--- config.mk ---
export PLATFORM = ihp-sg13g2
export DESIGN_NAME = rv_multicycle_ctrl
export DESIGN_NICKNAME = d
export VERILOG_FILES = /design/src/rtl/rv_ctrl_pkg.sv /design/src/rtl/rv_alu_ctrl_dec.sv /design/src/rtl/rv_multicycle_ctrl.sv
export SDC_FILE = /design/constraint.sdc
export NUM_CORES = 1
export LEC_CHECK = 0
export BUFFER_PORTS_ARGS = -buffer_cell sg13g2_buf_2
export CAP_MARGIN = 10
export CORE_MARGIN = 35
export CORE_UTILIZATION = 34
export DETAILED_ROUTE_END_ITERATION = 8
export PLACE_DENSITY = 0.59
export SLEW_MARGIN = 10
export SYNTH_ARGS = -nofsm -noshare
export SYNTH_HDL_FRONTEND = slang
export SYNTH_SLANG_ARGS = --single-unit
--- constraint.sdc ---
create_clock -name clk_i -period 2.03 [get_ports clk_i]
set_clock_uncertainty 0.2 [all_clocks]
set_input_delay 0.203 -clock clk_i [delete_from_list [all_inputs] [get_ports clk_i]]
set_output_delay 0.203 -clock clk_i [all_outputs]
set_load 0.02 [all_outputs]
--- src/rtl/rv_ctrl_pkg.sv ---
// Shared encodings for the multicycle RV32I control path.
package rv_ctrl_pkg;

    // Supported opcodes
    localparam logic [6:0] OpR      = 7'b0110011;
    localparam logic [6:0] OpImm    = 7'b0010011;
    localparam logic [6:0] OpLoad   = 7'b0000011;
    localparam logic [6:0] OpStore  = 7'b0100011;
    localparam logic [6:0] OpBranch = 7'b1100011;
    localparam logic [6:0] OpLui    = 7'b0110111;

    typedef enum logic [2:0] {
        StFetch,
        StDecode,
        StExec,
        StMemRd,
        StMemWr,
        StWb,
        StTrap
    } state_e;

    // alu_ctrl codes are {funct7_5, funct3}
    localparam logic [3:0] AluAdd = 4'b0000;
    localparam logic [3:0] AluSub = 4'b1000;

    localparam logic [2:0] ImmI = 3'd0;
    localparam logic [2:0] ImmS = 3'd1;
    localparam logic [2:0] ImmB = 3'd2;
    localparam logic [2:0] ImmU = 3'd3;

    localparam logic [1:0] WbAlu = 2'd0;
    localparam logic [1:0] WbMem = 2'd1;
    localparam logic [1:0] WbImm = 2'd2;

    localparam logic PcPlus4  = 1'b0;
    localparam logic PcBranch = 1'b1;

    localparam logic [1:0] SrcBRs2  = 2'd0;
    localparam logic [1:0] SrcBImm  = 2'd1;
    localparam logic [1:0] SrcBFour = 2'd2;

    localparam logic [1:0] CauseNone       = 2'd0;
    localparam logic [1:0] CauseIllegal    = 2'd1;
    localparam logic [1:0] CauseMemTimeout = 2'd2;

    function automatic logic op_supported(logic [6:0] op);
        return (op == OpR) || (op == OpImm) || (op == OpLoad) || (op == OpStore) ||
               (op == OpBranch) || (op == OpLui);
    endfunction

    // funct3 010/011 have no branch meaning
    function automatic logic branch_f3_legal(logic [2:0] f3);
        return f3[2:1] != 2'b01;
    endfunction

    function automatic logic branch_taken(logic [2:0] f3, logic eq, logic lt, logic ltu);
        logic taken;
        case (f3)
            3'b000:  taken = eq;
            3'b001:  taken = !eq;
            3'b100:  taken = lt;
            3'b101:  taken = !lt;
            3'b110:  taken = ltu;
            3'b111:  taken = !ltu;
            default: taken = 1'b0;
        endcase
        return taken;
    endfunction

endpackage

--- src/rtl/rv_alu_ctrl_dec.sv ---
// Combinational ALU operation decode from opcode/funct3/funct7_5.
module rv_alu_ctrl_dec
    import rv_ctrl_pkg::*;
(
    input  logic [6:0] op_i,
    input  logic [2:0] funct3_i,
    input  logic       funct7_5_i,
    output logic [3:0] alu_ctrl_o
);

    // Only SRAI among immediates uses instruction[30]; branches compare via subtract
    always_comb begin
        alu_ctrl_o = AluAdd;
        case (op_i)
            OpR:      alu_ctrl_o = {funct7_5_i, funct3_i};
            OpImm:    alu_ctrl_o = {funct7_5_i & (funct3_i == 3'b101), funct3_i};
            OpBranch: alu_ctrl_o = AluSub;
            default:  alu_ctrl_o = AluAdd;
        endcase
    end

endmodule

--- src/rtl/rv_multicycle_ctrl.sv ---
// Multicycle RV32I control FSM: sequences shared memory port, decoder and ALU.
module rv_multicycle_ctrl
    import rv_ctrl_pkg::*;
#(
    parameter int unsigned MEM_TIMEOUT = 16,
    parameter int unsigned CNT_W       = 32
) (
    input  logic             clk_i,
    input  logic             reset_i,
    input  logic [6:0]       op_i,
    input  logic [2:0]       funct3_i,
    input  logic             funct7_5_i,
    input  logic             mem_ready_i,
    input  logic             alu_eq_i,
    input  logic             alu_lt_i,
    input  logic             alu_ltu_i,
    output logic             mem_req_o,
    output logic             mem_we_o,
    output logic             addr_sel_o,
    output logic             ir_write_o,
    output logic             pc_write_o,
    output logic             pc_src_o,
    output logic             alu_src_a_o,
    output logic [1:0]       alu_src_b_o,
    output logic [2:0]       imm_sel_o,
    output logic [3:0]       alu_ctrl_o,
    output logic             reg_write_o,
    output logic [1:0]       wb_sel_o,
    output logic             mdr_write_o,
    output logic             trap_o,
    output logic [1:0]       trap_cause_o,
    output logic [CNT_W-1:0] instret_o
);

    localparam int unsigned WaitW = $clog2(MEM_TIMEOUT + 1);

    state_e             state_q, state_d;
    logic [WaitW-1:0]   wait_cnt_q, wait_cnt_d;
    logic [CNT_W-1:0]   instret_q, instret_d;
    logic [1:0]         trap_cause_q, trap_cause_d;
    logic [3:0]         alu_ctrl_dec;
    logic               retire;
    logic               mem_timeout;

    rv_alu_ctrl_dec u_alu_ctrl_dec (
        .op_i       (op_i),
        .funct3_i   (funct3_i),
        .funct7_5_i (funct7_5_i),
        .alu_ctrl_o (alu_ctrl_dec)
    );

    // Last permitted wait cycle: no ready now means give up
    assign mem_timeout = (wait_cnt_q == WaitW'(MEM_TIMEOUT - 1));

    // State, wait counter, retire counter and trap cause registers
    always_ff @(posedge clk_i) begin
        if (reset_i) begin
            state_q      <= StFetch;
            wait_cnt_q   <= '0;
            instret_q    <= '0;
            trap_cause_q <= CauseNone;
        end else begin
            state_q      <= state_d;
            wait_cnt_q   <= wait_cnt_d;
            instret_q    <= instret_d;
            trap_cause_q <= trap_cause_d;
        end
    end

    // Next-state and output decode; everything forced to 0 while reset is high
    always_comb begin
        state_d      = state_q;
        wait_cnt_d   = wait_cnt_q;
        instret_d    = instret_q;
        trap_cause_d = trap_cause_q;
        retire       = 1'b0;
        mem_req_o    = 1'b0;
        mem_we_o     = 1'b0;
        addr_sel_o   = 1'b0;
        ir_write_o   = 1'b0;
        pc_write_o   = 1'b0;
        pc_src_o     = PcPlus4;
        alu_src_a_o  = 1'b0;
        alu_src_b_o  = SrcBRs2;
        imm_sel_o    = ImmI;
        alu_ctrl_o   = AluAdd;
        reg_write_o  = 1'b0;
        wb_sel_o     = WbAlu;
        mdr_write_o  = 1'b0;
        trap_o       = 1'b0;
        trap_cause_o = CauseNone;
        instret_o    = '0;

        if (!reset_i) begin
            unique case (state_q)
                StFetch: begin
                    mem_req_o = 1'b1;
                    if (mem_ready_i) begin
                        ir_write_o = 1'b1;
                        pc_write_o = 1'b1;
                        state_d    = StDecode;
                    end else if (mem_timeout) begin
                        state_d      = StTrap;
                        trap_cause_d = CauseMemTimeout;
                    end
                end
                StDecode: begin
                    if (op_supported(op_i)) begin
                        state_d = StExec;
                    end else begin
                        state_d      = StTrap;
                        trap_cause_d = CauseIllegal;
                    end
                end
                StExec: begin
                    alu_ctrl_o = alu_ctrl_dec;
                    case (op_i)
                        OpR: state_d = StWb;
                        OpImm: begin
                            alu_src_b_o = SrcBImm;
                            state_d     = StWb;
                        end
                        OpLoad: begin
                            alu_src_b_o = SrcBImm;
                            state_d     = StMemRd;
                        end
                        OpStore: begin
                            alu_src_b_o = SrcBImm;
                            imm_sel_o   = ImmS;
                            state_d     = StMemWr;
                        end
                        OpLui: begin
                            imm_sel_o = ImmU;
                            state_d   = StWb;
                        end
                        OpBranch: begin
                            imm_sel_o = ImmB;
                            if (!branch_f3_legal(funct3_i)) begin
                                state_d      = StTrap;
                                trap_cause_d = CauseIllegal;
                            end else begin
                                if (branch_taken(funct3_i, alu_eq_i, alu_lt_i, alu_ltu_i)) begin
                                    pc_write_o = 1'b1;
                                    pc_src_o   = PcBranch;
                                end
                                retire  = 1'b1;
                                state_d = StFetch;
                            end
                        end
                        default: begin
                            state_d      = StTrap;
                            trap_cause_d = CauseIllegal;
                        end
                    endcase
                end
                StMemRd: begin
                    mem_req_o  = 1'b1;
                    addr_sel_o = 1'b1;
                    if (mem_ready_i) begin
                        mdr_write_o = 1'b1;
                        state_d     = StWb;
                    end else if (mem_timeout) begin
                        state_d      = StTrap;
                        trap_cause_d = CauseMemTimeout;
                    end
                end
                StMemWr: begin
                    mem_req_o  = 1'b1;
                    mem_we_o   = 1'b1;
                    addr_sel_o = 1'b1;
                    if (mem_ready_i) begin
                        retire  = 1'b1;
                        state_d = StFetch;
                    end else if (mem_timeout) begin
                        state_d      = StTrap;
                        trap_cause_d = CauseMemTimeout;
                    end
                end
                StWb: begin
                    reg_write_o = 1'b1;
                    if (op_i == OpLoad) begin
                        wb_sel_o = WbMem;
                    end else if (op_i == OpLui) begin
                        wb_sel_o = WbImm;
                    end
                    retire  = 1'b1;
                    state_d = StFetch;
                end
                StTrap: trap_o = 1'b1;
                default: state_d = StFetch;
            endcase

            // Any state change restarts the wait count, so each mem state starts from zero
            if (state_d != state_q) begin
                wait_cnt_d = '0;
            end else if (mem_req_o && !mem_ready_i) begin
                wait_cnt_d = wait_cnt_q + WaitW'(1);
            end

            if (retire) begin
                instret_d = instret_q + CNT_W'(1);
            end

            trap_cause_o = trap_cause_q;
            instret_o    = instret_q;
        end
    end

endmodule

# After elaboration in Yosys (flattened, before gate mapping)
# Cells that the tools add are included.
classes:
  n_bitwise: 1
  eq_ne: 25
  reduce_logical: 20
  add_sub_neg: 2
  mux: 62
ops:
  columns: ["cell", "count"]
  rows:
  - ["adder 32 x 1 -> 32 bit, second input constant", 1]
  - ["2-to-1 mux 1 bit", 32]
  - ["2-to-1 mux 32 bit", 1]
  - ["2-to-1 mux 2 bit", 11]
  - ["== test 3 bit, second input constant", 7]
  - ["== test 7 x 6 -> 1 bit, second input constant", 3]
  - ["2-to-1 mux 3 bit", 7]
  - ["case mux 3 bit (6 select lines)", 1]
  - ["case mux 2 bit (3 select lines)", 2]
  - ["case mux 3 bit (4 select lines)", 1]
  - ["case mux 4 bit (3 select lines)", 1]
  - ["OR reduction 3 bit", 3]
  - ["2-to-1 mux 4 bit", 2]
  - ["== test 7 x 2 -> 1 bit, second input constant", 1]
  - ["== test 7 x 5 -> 1 bit, second input constant", 1]
  - ["== test 7 bit, second input constant", 1]
  - ["== test 3 x 1 -> 1 bit, second input constant", 2]
  - ["== test 3 x 2 -> 1 bit, second input constant", 2]
  - ["zero test 3 bit", 2]
  - ["!= test 2 bit, second input constant", 3]
  - ["case mux 1 bit (6 select lines)", 1]
  - ["AND reduction 6 bit", 1]
  - ["adder 5 x 1 -> 5 bit, second input constant", 1]
  - ["== test 5 x 4 -> 1 bit, second input constant", 1]
  - ["other kinds (13)", 22]
totals:
  inputBits: 17
  regBits: 42
  word_cells: 114
  output_inout_bits: 55

# Longest topological paths before layout
# Gate-level depths: netlist of run 1.
logic_depth:
  depth_word: 11
  mapped_depth: 9
  ltp_nobuf: 6

# Cells and area by module
# Synthesis of run 1 repeated with hierarchy kept, for this count alone.
unflattened:
  hier_cells: 378
  hier_area_um2: 5404.9
modules_own_cells:
  columns: ["mod", "area_per_inst_um2", "cells_per_inst", "n_inst"]
  rows:
  - ["rv_multicycle_ctrl", 5256.2, 364, 1]
  - ["rv_alu_ctrl_dec", 148.7, 14, 1]

# Worst setup path before layout of run 1
# No wires, ideal clock.
synth_timing:
  path_kind: "reg2reg"
  from: "register instret_q[11]"
  to: "register instret_q[29]"
  required_time_ns: 1.704
  stages_incl_launch_ff: 9
  arrival_time_ns: 1.243
  path_slack_ns: 0.461
  path_cell_list: "dfrbpq_1 -> and4_1 -> and4_1 -> buf_8 -> and4_2 -> nand3_1 -> buf_4 -> or3_1 -> a21oi_1"
synth_via:
  elab_chain_len: 1
synth_rtl:
  columns: ["item", "line", "rtl"]
  rows:
  - ["from (decl)", "rv_multicycle_ctrl.sv:39", "logic [CNT_W-1:0] instret_q, instret_d;"]
  - ["from (signal assigned)", "rv_multicycle_ctrl.sv:65", "instret_q <= instret_d;"]
  - ["adder 32 x 1 -> 32 bit", "rv_multicycle_ctrl.sv:201", "instret_d = instret_q + CNT_W'(1);"]
# Every way passes these cells.
# A chain may end at the register's enable or synchronous reset.

# Worst setup path after layout of run 1
layout_timing:
  from: "register state_q[0]"
  to: "output pc_write_o"
layout_via:
  elab_chain_len: 3
layout_rtl:
  columns: ["item", "line", "rtl"]
  rows:
  - ["from (decl)", "rv_multicycle_ctrl.sv:37", "state_e state_q, state_d;"]
  - ["from (signal assigned)", "rv_multicycle_ctrl.sv:58", "state_q <= StFetch;"]
  - ["from (signal assigned)", "rv_multicycle_ctrl.sv:63", "state_q <= state_d;"]
  - ["== test 3 x 2 -> 1 bit or zero test 3 bit (tied branches)", "rv_multicycle_ctrl.sv:95", "unique case (state_q)"]
  - ["case mux 1 bit (2 select lines) (*)", "rv_multicycle_ctrl.sv:95", null]
  - ["2-to-1 mux 1 bit (*)", "rv_multicycle_ctrl.sv:94", "if (!reset_i) begin"]
  - ["to (decl)", "rv_multicycle_ctrl.sv:21", "output logic pc_write_o,"]
# Every way passes the cells marked *; elsewhere a longest branch is shown, timed or not.

==> results.ini, run 1 <==
[routing]
drt_wl_total_mm = 11.9
drtPass1Iterations = 4
post_drt_wl_per_cell_um = 23.5
metal2_length_mm = 7.01
metal3_length_mm = 4.74
viasPerCell = 5.32
vias = 2698
ant_nets = 0
drc = 0
wl_metal4_um = 144
drtIter0Drc = 118
top_layer_used = Metal4

[setup_path]
worstSetupEndpointType = output pin
critical_path_class = register to output pin
cpLargestDelayFamily = simple AND/OR/NAND/NOR gates
rrSetupSlack_ns = 0.25
worstPathRequired_ns = 1.63
path_cells = buf_1 -> nor2_1 -> nand3_1 -> nor4_1 -> and2_1 -> or2_1 -> buf_2
slowest_delay_ns = 0.23
critPathBufInv = 2
timing.critical_path.slowest_stage_cell = dfrbpq_1
reg2regPathDepth = 7
r2r_start = state_q[1]
critical_path_arrival_ns = 1.42
critPathLaunchType = register
cp_max_fo = 8
regToRegEndpoint = instret_q[25]

[timing]
hold_viol_final = 0
fmax_mhz = 547
post-route-period-util_pct = 90.0
finalSetupViolCount = 0
drv_fanout = 0
period_minus_slack_ns = 1.83
worst_pin_slew_ns = 0.323
grt_setup_unrepaired = no
tns_ns = 0
maxSlewHeadroom_pct = 87.1
maxSlewViolCount = 0

[power]
total_leakage_power_nw = 557
p_comb_share_pct = 12.8
switching_power_mw = 0.338
seqPwrFrac_pct = 66.3
vdd_drop_max_v = 0.00434
switching_share_pct = 19.5
p_int_mw = 1.40
clock_power_share_pct = 21.0
powerDensity_nw_per_um2 = 270

[synthesis]
syn_area_um2 = 5330
synth_comb_area_leader = simple AND/OR/NAND/NOR gates
yosysUniqueCellTypes = 31
synth_xor_area_share_pct = 8.99
synth_simple_gate_area_share_pct = 36.2
synthMuxAreaShare_pct = 1.36
synth_compound_area_share_pct = 9.22
netlist_instances = 377
yosys_warnings = 1
synth_area_per_cell_um2 = 14.1
ys_ff_latch = 42
ys_seq_area_share_pct = 38.6

[grt]
antenna_found_initial = 0
grtUsageTotal_pct = 4.15
grt_max_degree = 9
grt_pass1_vias = 2782
grt_pass1_wl_mm = 18.5
grt_overflow_total = 0

[clocking]
cts-root-buf = buf_4
cts_tree = done
clk_pin_slew_worst_paths_ns = 0.05
cts_resized = 0
cts_setup_buffers = 0
htreeDepth = 3
clock-sinks = 42
clk_latency_ns = 0.23
hold_buffers = 0
cts_inserted_buffers = 9
cts_buffer_depth = 2

[floorplanning]
dieArea_um2 = 38100
pin_count = 72
core_area_um2 = 15100
start_util_pct = 35.3
rows = 32
taps = 0
die_w_um = 195
die_y_um = 195

[job]
maxCapViolations = 0

[final_layout]
layout_common_cells = 68 x buf_2, 42 x nor2b_1, 42 x dfrbpq_1, 42 x tiehi, 41 x nor2_1
fin_area_um2 = 6420
final_common_cell = buf_2
fin_cells = 507
antenna_cells = 0
final_util_pct = 42.5
fill_cells = 991
final_nets = 520
syn2layout_area_growth_pct = 20.4
layout-drive-gt1-share_pct = 15.6

[outcome]
outcome = complete, no violations

[hold_path]
min_to = state_q[0]
min_path_type = input port to register
hold_depth = 3
holdCritStartpoint = reset_i

[place]
place_area_um2 = 6260
place_congestion = 0.498
dpl.hpwl_mm = 9.98
dp.cells = 492
io_buffers = 68

## logic make-up (layout without fill, tap and decap cells)
| group | count (synthesis) | in the layout |
|---|---|---|
| AOI/OAI and AO/OA | 48 | 48 |
| and+or+nand+nor | 211 | 211 |
| other | 2 | 45 |
| DFF | 42 | 42 |
| xor gates and xnor gates | 33 | 33 |
| muxes | 4 | 4 |
| buffers and inverters | 37 | 124 |
## area by class of cell
type	instances	area [um2]	share of cell area, %
sequential	42	2060	32.1
multi-input combinational	296	2970	46.3
tie	45	327	5.09
inverter	9	49.0	0.763
clock buffer	9	131	2.04
timing repair buffer	100	849	13.2
clock inverter	6	32.7	0.509
## metal layers
metal	track usage (%)	vias up
Metal3	6.11	21
Metal2	11.0	1160
Metal4	0	0
Metal1	-	1517
Metal5	0	-
## cells in the mapped netlist
master / count / area, um2
buf_2: 5 / 45.4
or3_1: 10 / 127
a21oi_1: 21 / 191
nor3_1: 8 / 72.6
buf_8: 1 / 23.6
buf_4: 1 / 14.5
xor2_1: 25 / 363
tielo: 1 / 7.26
nand3_1: 22 / 200
a22oi_1: 3 / 32.5
and2_1: 18 / 163
a21o_1: 8 / 102
inv_1: 9 / 49.0
buf_1: 21 / 152
nor2b_1: 42 / 381
a221oi_1: 4 / 58.1
nand2_1: 20 / 145
tiehi: 1 / 7.26
dfrbpq_1: 42 / 2060
nor4_1: 8 / 87.1
mux2_1: 4 / 72.6
nand2b_1: 12 / 109
and4_2: 1 / 16.3
and4_1: 4 / 58.1
nor2_1: 41 / 298
o21ai_1: 12 / 109
nand3b_1: 6 / 76.2
nand4_1: 13 / 142
xnor2_1: 8 / 116
or2_1: 5 / 45.4
nor2_2: 1 / 10.9
## worst max-delay path by stage
stage | from | slack, ns | end | depth (start not counted)
floorplan | instret_q[11] | 0.46 | instret_q[29] | 8
global placement | op_i[2] | 0.31 | wait_cnt_q[3] | 8
detailed placement | state_q[1] | 0.26 | instret_q[25] | 7
CTS | state_q[0] | 0.20 | pc_write_o | 7
global route | state_q[1] | 0.08 | wb_sel_o[0] | 6
finish | state_q[0] | 0.20 | pc_write_o | 7
## through the flow
stage | power (mW) | setup WS, ns | hold WS, ns
finish | 1.74 | 0.203 | 0.0954
global route | 1.81 | 0.0789 | 0.116
CTS | 1.75 | 0.196 | 0.0891
detailed placement | 1.39 | 0.257 | 0.109
global placement | 1.38 | 0.315 | 0.106
floorplan | 1.32 | 0.461 | 0.0877
## state kept, by name (all words and copies together) (netlist names)
name          flops
instret_q        32
state_q           3
trap_cause_q      2
wait_cnt_q        5
## power by group through the flow
stage	sequential [mW]	clock [mW]	combinational (mW)
final	1.15	0.364	0.221
after global routing	1.15	0.411	0.248
after CTS	1.15	0.382	0.221
after detailed placement	1.17	0	0.220
after global placement	1.17	0	0.217
after floorplan	1.16	0	0.161
## worst register-to-register path, stage by stage, from the launching register on
cell,delay (ns)
dfrbpq_1,0.25
nand2b_1,0.19
nor3_1,0.15
a21o_1,0.25
nand3_1,0.20
buf_1,0.18
or3_1,0.15
a21oi_1,0.07
Power figures use the tool's default switching activity.
==> run 2: changes to the inputs <==
--- a/config.mk
+++ b/config.mk
@@ -8,9 +8,10 @@
 export BUFFER_PORTS_ARGS = -buffer_cell sg13g2_buf_2
 export CAP_MARGIN = 10
 export CORE_MARGIN = 35
-export CORE_UTILIZATION = 34
+export CORE_UTILIZATION = 32
 export DETAILED_ROUTE_END_ITERATION = 8
-export PLACE_DENSITY = 0.59
+export PLACE_DENSITY = 0.56
+export SKIP_LAST_GASP = 1
 export SLEW_MARGIN = 10
 export SYNTH_ARGS = -nofsm -noshare
 export SYNTH_HDL_FRONTEND = slang
==> run 2 against run 1 <==
Compared with the run above:
- hold slack got worse by 0.038 ns
- sequential power barely moved
- via count rose by 0.82%
- die area rose by 4.0%
- critical path type unchanged
- largest power group unchanged
==> results.ini, run 2 (same netlist as run 1, synthesis figures left out) <==
[routing]
post_drt_wl_per_cell_um = 23.2
metal3_length_mm = 5.01
metal2_length_mm = 6.74
drtPass1Iterations = 4
drtIter0Drc = 137
drt_wl_total_mm = 11.9
ant_nets = 0
viasPerCell = 5.32
vias = 2720
top_layer_used = Metal4
wl_metal4_um = 95
drc = 0

[clocking]
clk_pin_slew_worst_paths_ns = 0.05
hold_buffers = 0
htreeDepth = 3
cts_resized = 0
clk_latency_ns = 0.23
cts_tree = done
cts_setup_buffers = 0
clock-sinks = 42
cts_inserted_buffers = 9
cts_buffer_depth = 2
cts-root-buf = buf_4

[setup_path]
critical_path_arrival_ns = 1.48
worstPathRequired_ns = 1.63
cp_max_fo = 6
worstSetupEndpointType = output pin
reg2regPathDepth = 7
critical_path_class = register to output pin
critPathLaunchType = register

[final_layout]
largest_reg_flops = 32
syn2layout_area_growth_pct = 21.0
reg.largest.list = instret_q (32), wait_cnt_q (5), state_q (3)
final_nets = 524
fin_area_um2 = 6450
largest-register = instret_q
fill_cells = 1060
antenna_cells = 0
layout_common_cells = 68 x buf_2, 42 x nor2b_1, 42 x dfrbpq_1, 42 x tiehi, 41 x nor2_1
layout-drive-gt1-share_pct = 15.5
final_util_pct = 40.2
fin_cells = 511
final_common_cell = buf_2

[grt]
grt_max_degree = 9
grt_overflow_total = 0
grt_pass1_wl_mm = 18.3
grtUsageTotal_pct = 4.03
antenna_found_initial = 0
grt_pass1_vias = 2797

[timing]
drv_fanout = 0
hold_viol_final = 0
holdWs_ns = 0.0578
finalSetupViolCount = 0
grt_setup_unrepaired = no
fmax_mhz = 532
maxSlewViolCount = 0
maxSlewHeadroom_pct = 86.8
fin_ws_ns = 0.150
post-route-period-util_pct = 92.6
period_minus_slack_ns = 1.88
tns_ns = 0
worst_pin_slew_ns = 0.330

[place]
place_area_um2 = 6290
place_congestion = 0.510
io_buffers = 68
dp.cells = 496
dpl.hpwl_mm = 9.90
pre_cts_slack_ns = 0.288

[power]
clock_power_share_pct = 20.9
total_leakage_power_nw = 615
p_int_mw = 1.40
switching_share_pct = 19.4
p_comb_share_pct = 12.9
seqPwrFrac_pct = 66.2
vdd_drop_max_v = 0.00230
powerDensity_nw_per_um2 = 269
totalPowerFinal_mw = 1.74
switching_power_mw = 0.338

[floorplanning]
rows = 33
core_area_um2 = 16000
die_y_um = 199
start_util_pct = 33.2
taps = 0
pin_count = 72
die_w_um = 199
dieArea_um2 = 39600

[hold_path]
min_path_type = input port to register
hold_depth = 3

[job]
maxCapViolations = 0

[outcome]
outcome = complete, no violations

-- run 2: cell type report --
class / count / area [um2] / share of cell area [%]
clock inverters: 6 / 32.7 / 0.506
flip-flops and latches: 42 / 2060 / 31.9
multi-input cells: 296 / 2970 / 46.1
tie cells: 45 / 327 / 5.06
clock buffers: 9 / 131 / 2.03
inverters: 9 / 49.0 / 0.760
repair buffers: 104 / 878 / 13.6
-- run 2: power groups by stage --
stage,clock network (mW),registers [mW],logic [mW]
after floorplan,0,1.16,0.161
after global placement,0,1.16,0.222
after detailed placement,0,1.16,0.222
after CTS,0.384,1.15,0.223
after global routing,0.419,1.15,0.249
final,0.363,1.15,0.225
-- run 2: path summary, 6_finish.rpt --
kind,start,endpoint,slack [ns]
hold / removal,reset_i,instret_q[24],0.06
hold reg to reg,instret_q[31],instret_q[31],0.12
setup reg to reg,instret_q[9],instret_q[29],0.28
setup / recovery,state_q[1],pc_write_o,0.15
-- run 2: critical path, stage by stage, from the launching register on --
cell	delay (ns)
dfrbpq_1	0.25
buf_1	0.16
inv_1	0.09
nor2_1	0.09
nand3_1	0.15
nor4_1	0.20
and2_1	0.14
or2_1	0.08
buf_2	0.10
-- run 2: layer usage --
metal / track usage [%] / vias up
Metal4: 0 / 0
Metal2: 10.1 / 1175
Metal5: 0 / -
Metal3: 6.40 / 22
Metal1: - / 1523
==> run 3: changes to the inputs <==
--- a/config.mk
+++ b/config.mk
@@ -7,7 +7,7 @@
 export LEC_CHECK = 0
 export BUFFER_PORTS_ARGS = -buffer_cell sg13g2_buf_2
 export CAP_MARGIN = 10
-export CORE_MARGIN = 35
+export CORE_MARGIN = 30
 export CORE_UTILIZATION = 32
 export DETAILED_ROUTE_END_ITERATION = 8
 export PLACE_DENSITY = 0.56
==> run 3 against run 2 <==
Compared with the run above:
- sequential cell count unchanged
- critical path depth unchanged
- power up 0.21%
- critical path type is now input port to output pin
==> results.ini, run 3 (same netlist as run 1, synthesis figures left out) <==
[outcome]
outcome = complete, no violations

[timing]
tns_ns = 0
maxSlewViolCount = 0
period_minus_slack_ns = 1.90
maxSlewHeadroom_pct = 86.9
hold_viol_final = 0
fmax_mhz = 526
finalSetupViolCount = 0
drv_fanout = 0
worst_pin_slew_ns = 0.328
post-route-period-util_pct = 93.7
grt_setup_unrepaired = no

[floorplanning]
pin_count = 72
taps = 0
dieArea_um2 = 35700
die_y_um = 189
start_util_pct = 32.2
rows = 34
core_area_um2 = 16500
die_w_um = 189

[setup_path]
critical_path_class = input port to output pin
worstSetupEndpointType = output pin
critical_path_arrival_ns = 1.50
cp_max_fo = 8
worstPathRequired_ns = 1.63
critPathLaunchType = input port

[routing]
drt_wl_total_mm = 11.7
metal2_length_mm = 6.40
drtPass1Iterations = 4
metal3_length_mm = 5.00
drc = 0
wl_metal4_um = 309
viasPerCell = 5.42
drtIter0Drc = 149
vias = 2774
ant_nets = 0
post_drt_wl_per_cell_um = 22.9

[final_layout]
reg.largest.list = instret_q (32), wait_cnt_q (5), state_q (3)
largest_reg_flops = 32
final_common_cell = buf_2
final_util_pct = 39.1
largest-register = instret_q
final_nets = 525
antenna_cells = 0
layout-drive-gt1-share_pct = 16.0
layout_common_cells = 71 x buf_2, 42 x nor2b_1, 42 x dfrbpq_1, 42 x tiehi, 41 x nor2_1
fill_cells = 1093
syn2layout_area_growth_pct = 21.4

[clocking]
clk_pin_slew_worst_paths_ns = 0.04
clock-sinks = 42
clk_latency_ns = 0.22
cts_buffer_depth = 2
cts_inserted_buffers = 9
cts_setup_buffers = 0
cts_resized = 0
cts_tree = done
htreeDepth = 3
cts-root-buf = buf_4

[grt]
grt_pass1_vias = 2839
grt_overflow_total = 0
grt_max_degree = 9
grtUsageTotal_pct = 4.41
antenna_found_initial = 0
grt_pass1_wl_mm = 18.3

[place]
place_congestion = 0.509
io_buffers = 68
dpl.hpwl_mm = 9.71

[power]
powerDensity_nw_per_um2 = 269
vdd_drop_max_v = 0.00473
total_leakage_power_nw = 647

[hold_path]
min_path_type = register to register

[job]
maxCapViolations = 0

## run 3: cell count changes in the layout (fill, tap and decap cells not counted)
cell           delta
buf_1             -3
dlygate4sd3_1     +1
buf_2             +3
## run 3: layout make-up
type	instances	area, um2	share of cell area, %
sequential	42	2060	31.8
clock buffer	9	131	2.02
clock inverter	6	32.7	0.505
inverter	9	49.0	0.757
multi-input combinational	296	2970	46.0
timing repair buffer	105	900	13.9
tie	45	327	5.05
## run 3: report_power, final
part	internal, mW	switching, mW
clock network	0.172	0.190
registers	1.14	0.0118
logic	0.0902	0.137
total	1.40	0.339
## run 3: timing repair
| item | 4_1_cts | 5_1_grt |
|---|---|---|
| endpoints found under the hold margin | 1 | 0 |
| hold buffers | 1 | 0 |
| setup endpoints to repair | 0 | 0 |
## run 3: routing by layer
| metal | part of all wire, % | up-vias | track usage, % |
|---|---|---|---|
| Metal1 | - | 1528 | - |
| Metal4 | 2.6 | 0 | 0 |
| Metal5 | 0 | - | 0 |
| Metal3 | 43 | 53 | 6.78 |
| Metal2 | 55 | 1193 | 11.4 |
## run 3: stage by stage
| stage | instance area, um2 | power [mW] | instances | setup WS (ns) | hold slack, ns |
|---|---|---|---|---|---|
| 2_1_floorplan | 5640 | 1.32 | 420 | 0.461 | 0.0877 |
| 3_3_place_gp | 6290 | 1.39 | 496 | 0.260 | 0.101 |
| 3_5_place_dp | 6290 | 1.39 | 496 | 0.240 | 0.105 |
| 4_1_cts | 6470 | 1.76 | 512 | 0.0784 | 0.107 |
| 5_1_grt | 6470 | 1.82 | 512 | 0.00650 | 0.115 |
| 6_report | 6470 | 1.74 | 512 | 0.129 | 0.114 |
## run 3: critical path, cell delays in order
cell           delay [ns]
dlygate4sd3_1        0.35
buf_2                0.12
buf_1                0.13
buf_1                0.18
buf_1                0.17
buf_1                0.18
nor2b_1              0.06
buf_2                0.10
## run 3: path summary, 6_finish.rpt
check | start | slack [ns] | depth (start not counted) | to
worst min-delay path | instret_q[26] | 0.11 | 2 | instret_q[26]
worst min register to register | instret_q[26] | 0.11 | 2 | instret_q[26]
worst max register to register | state_q[1] | 0.24 | 8 | instret_q[15]
worst max-delay path | reset_i | 0.13 | 8 | instret_o[6]
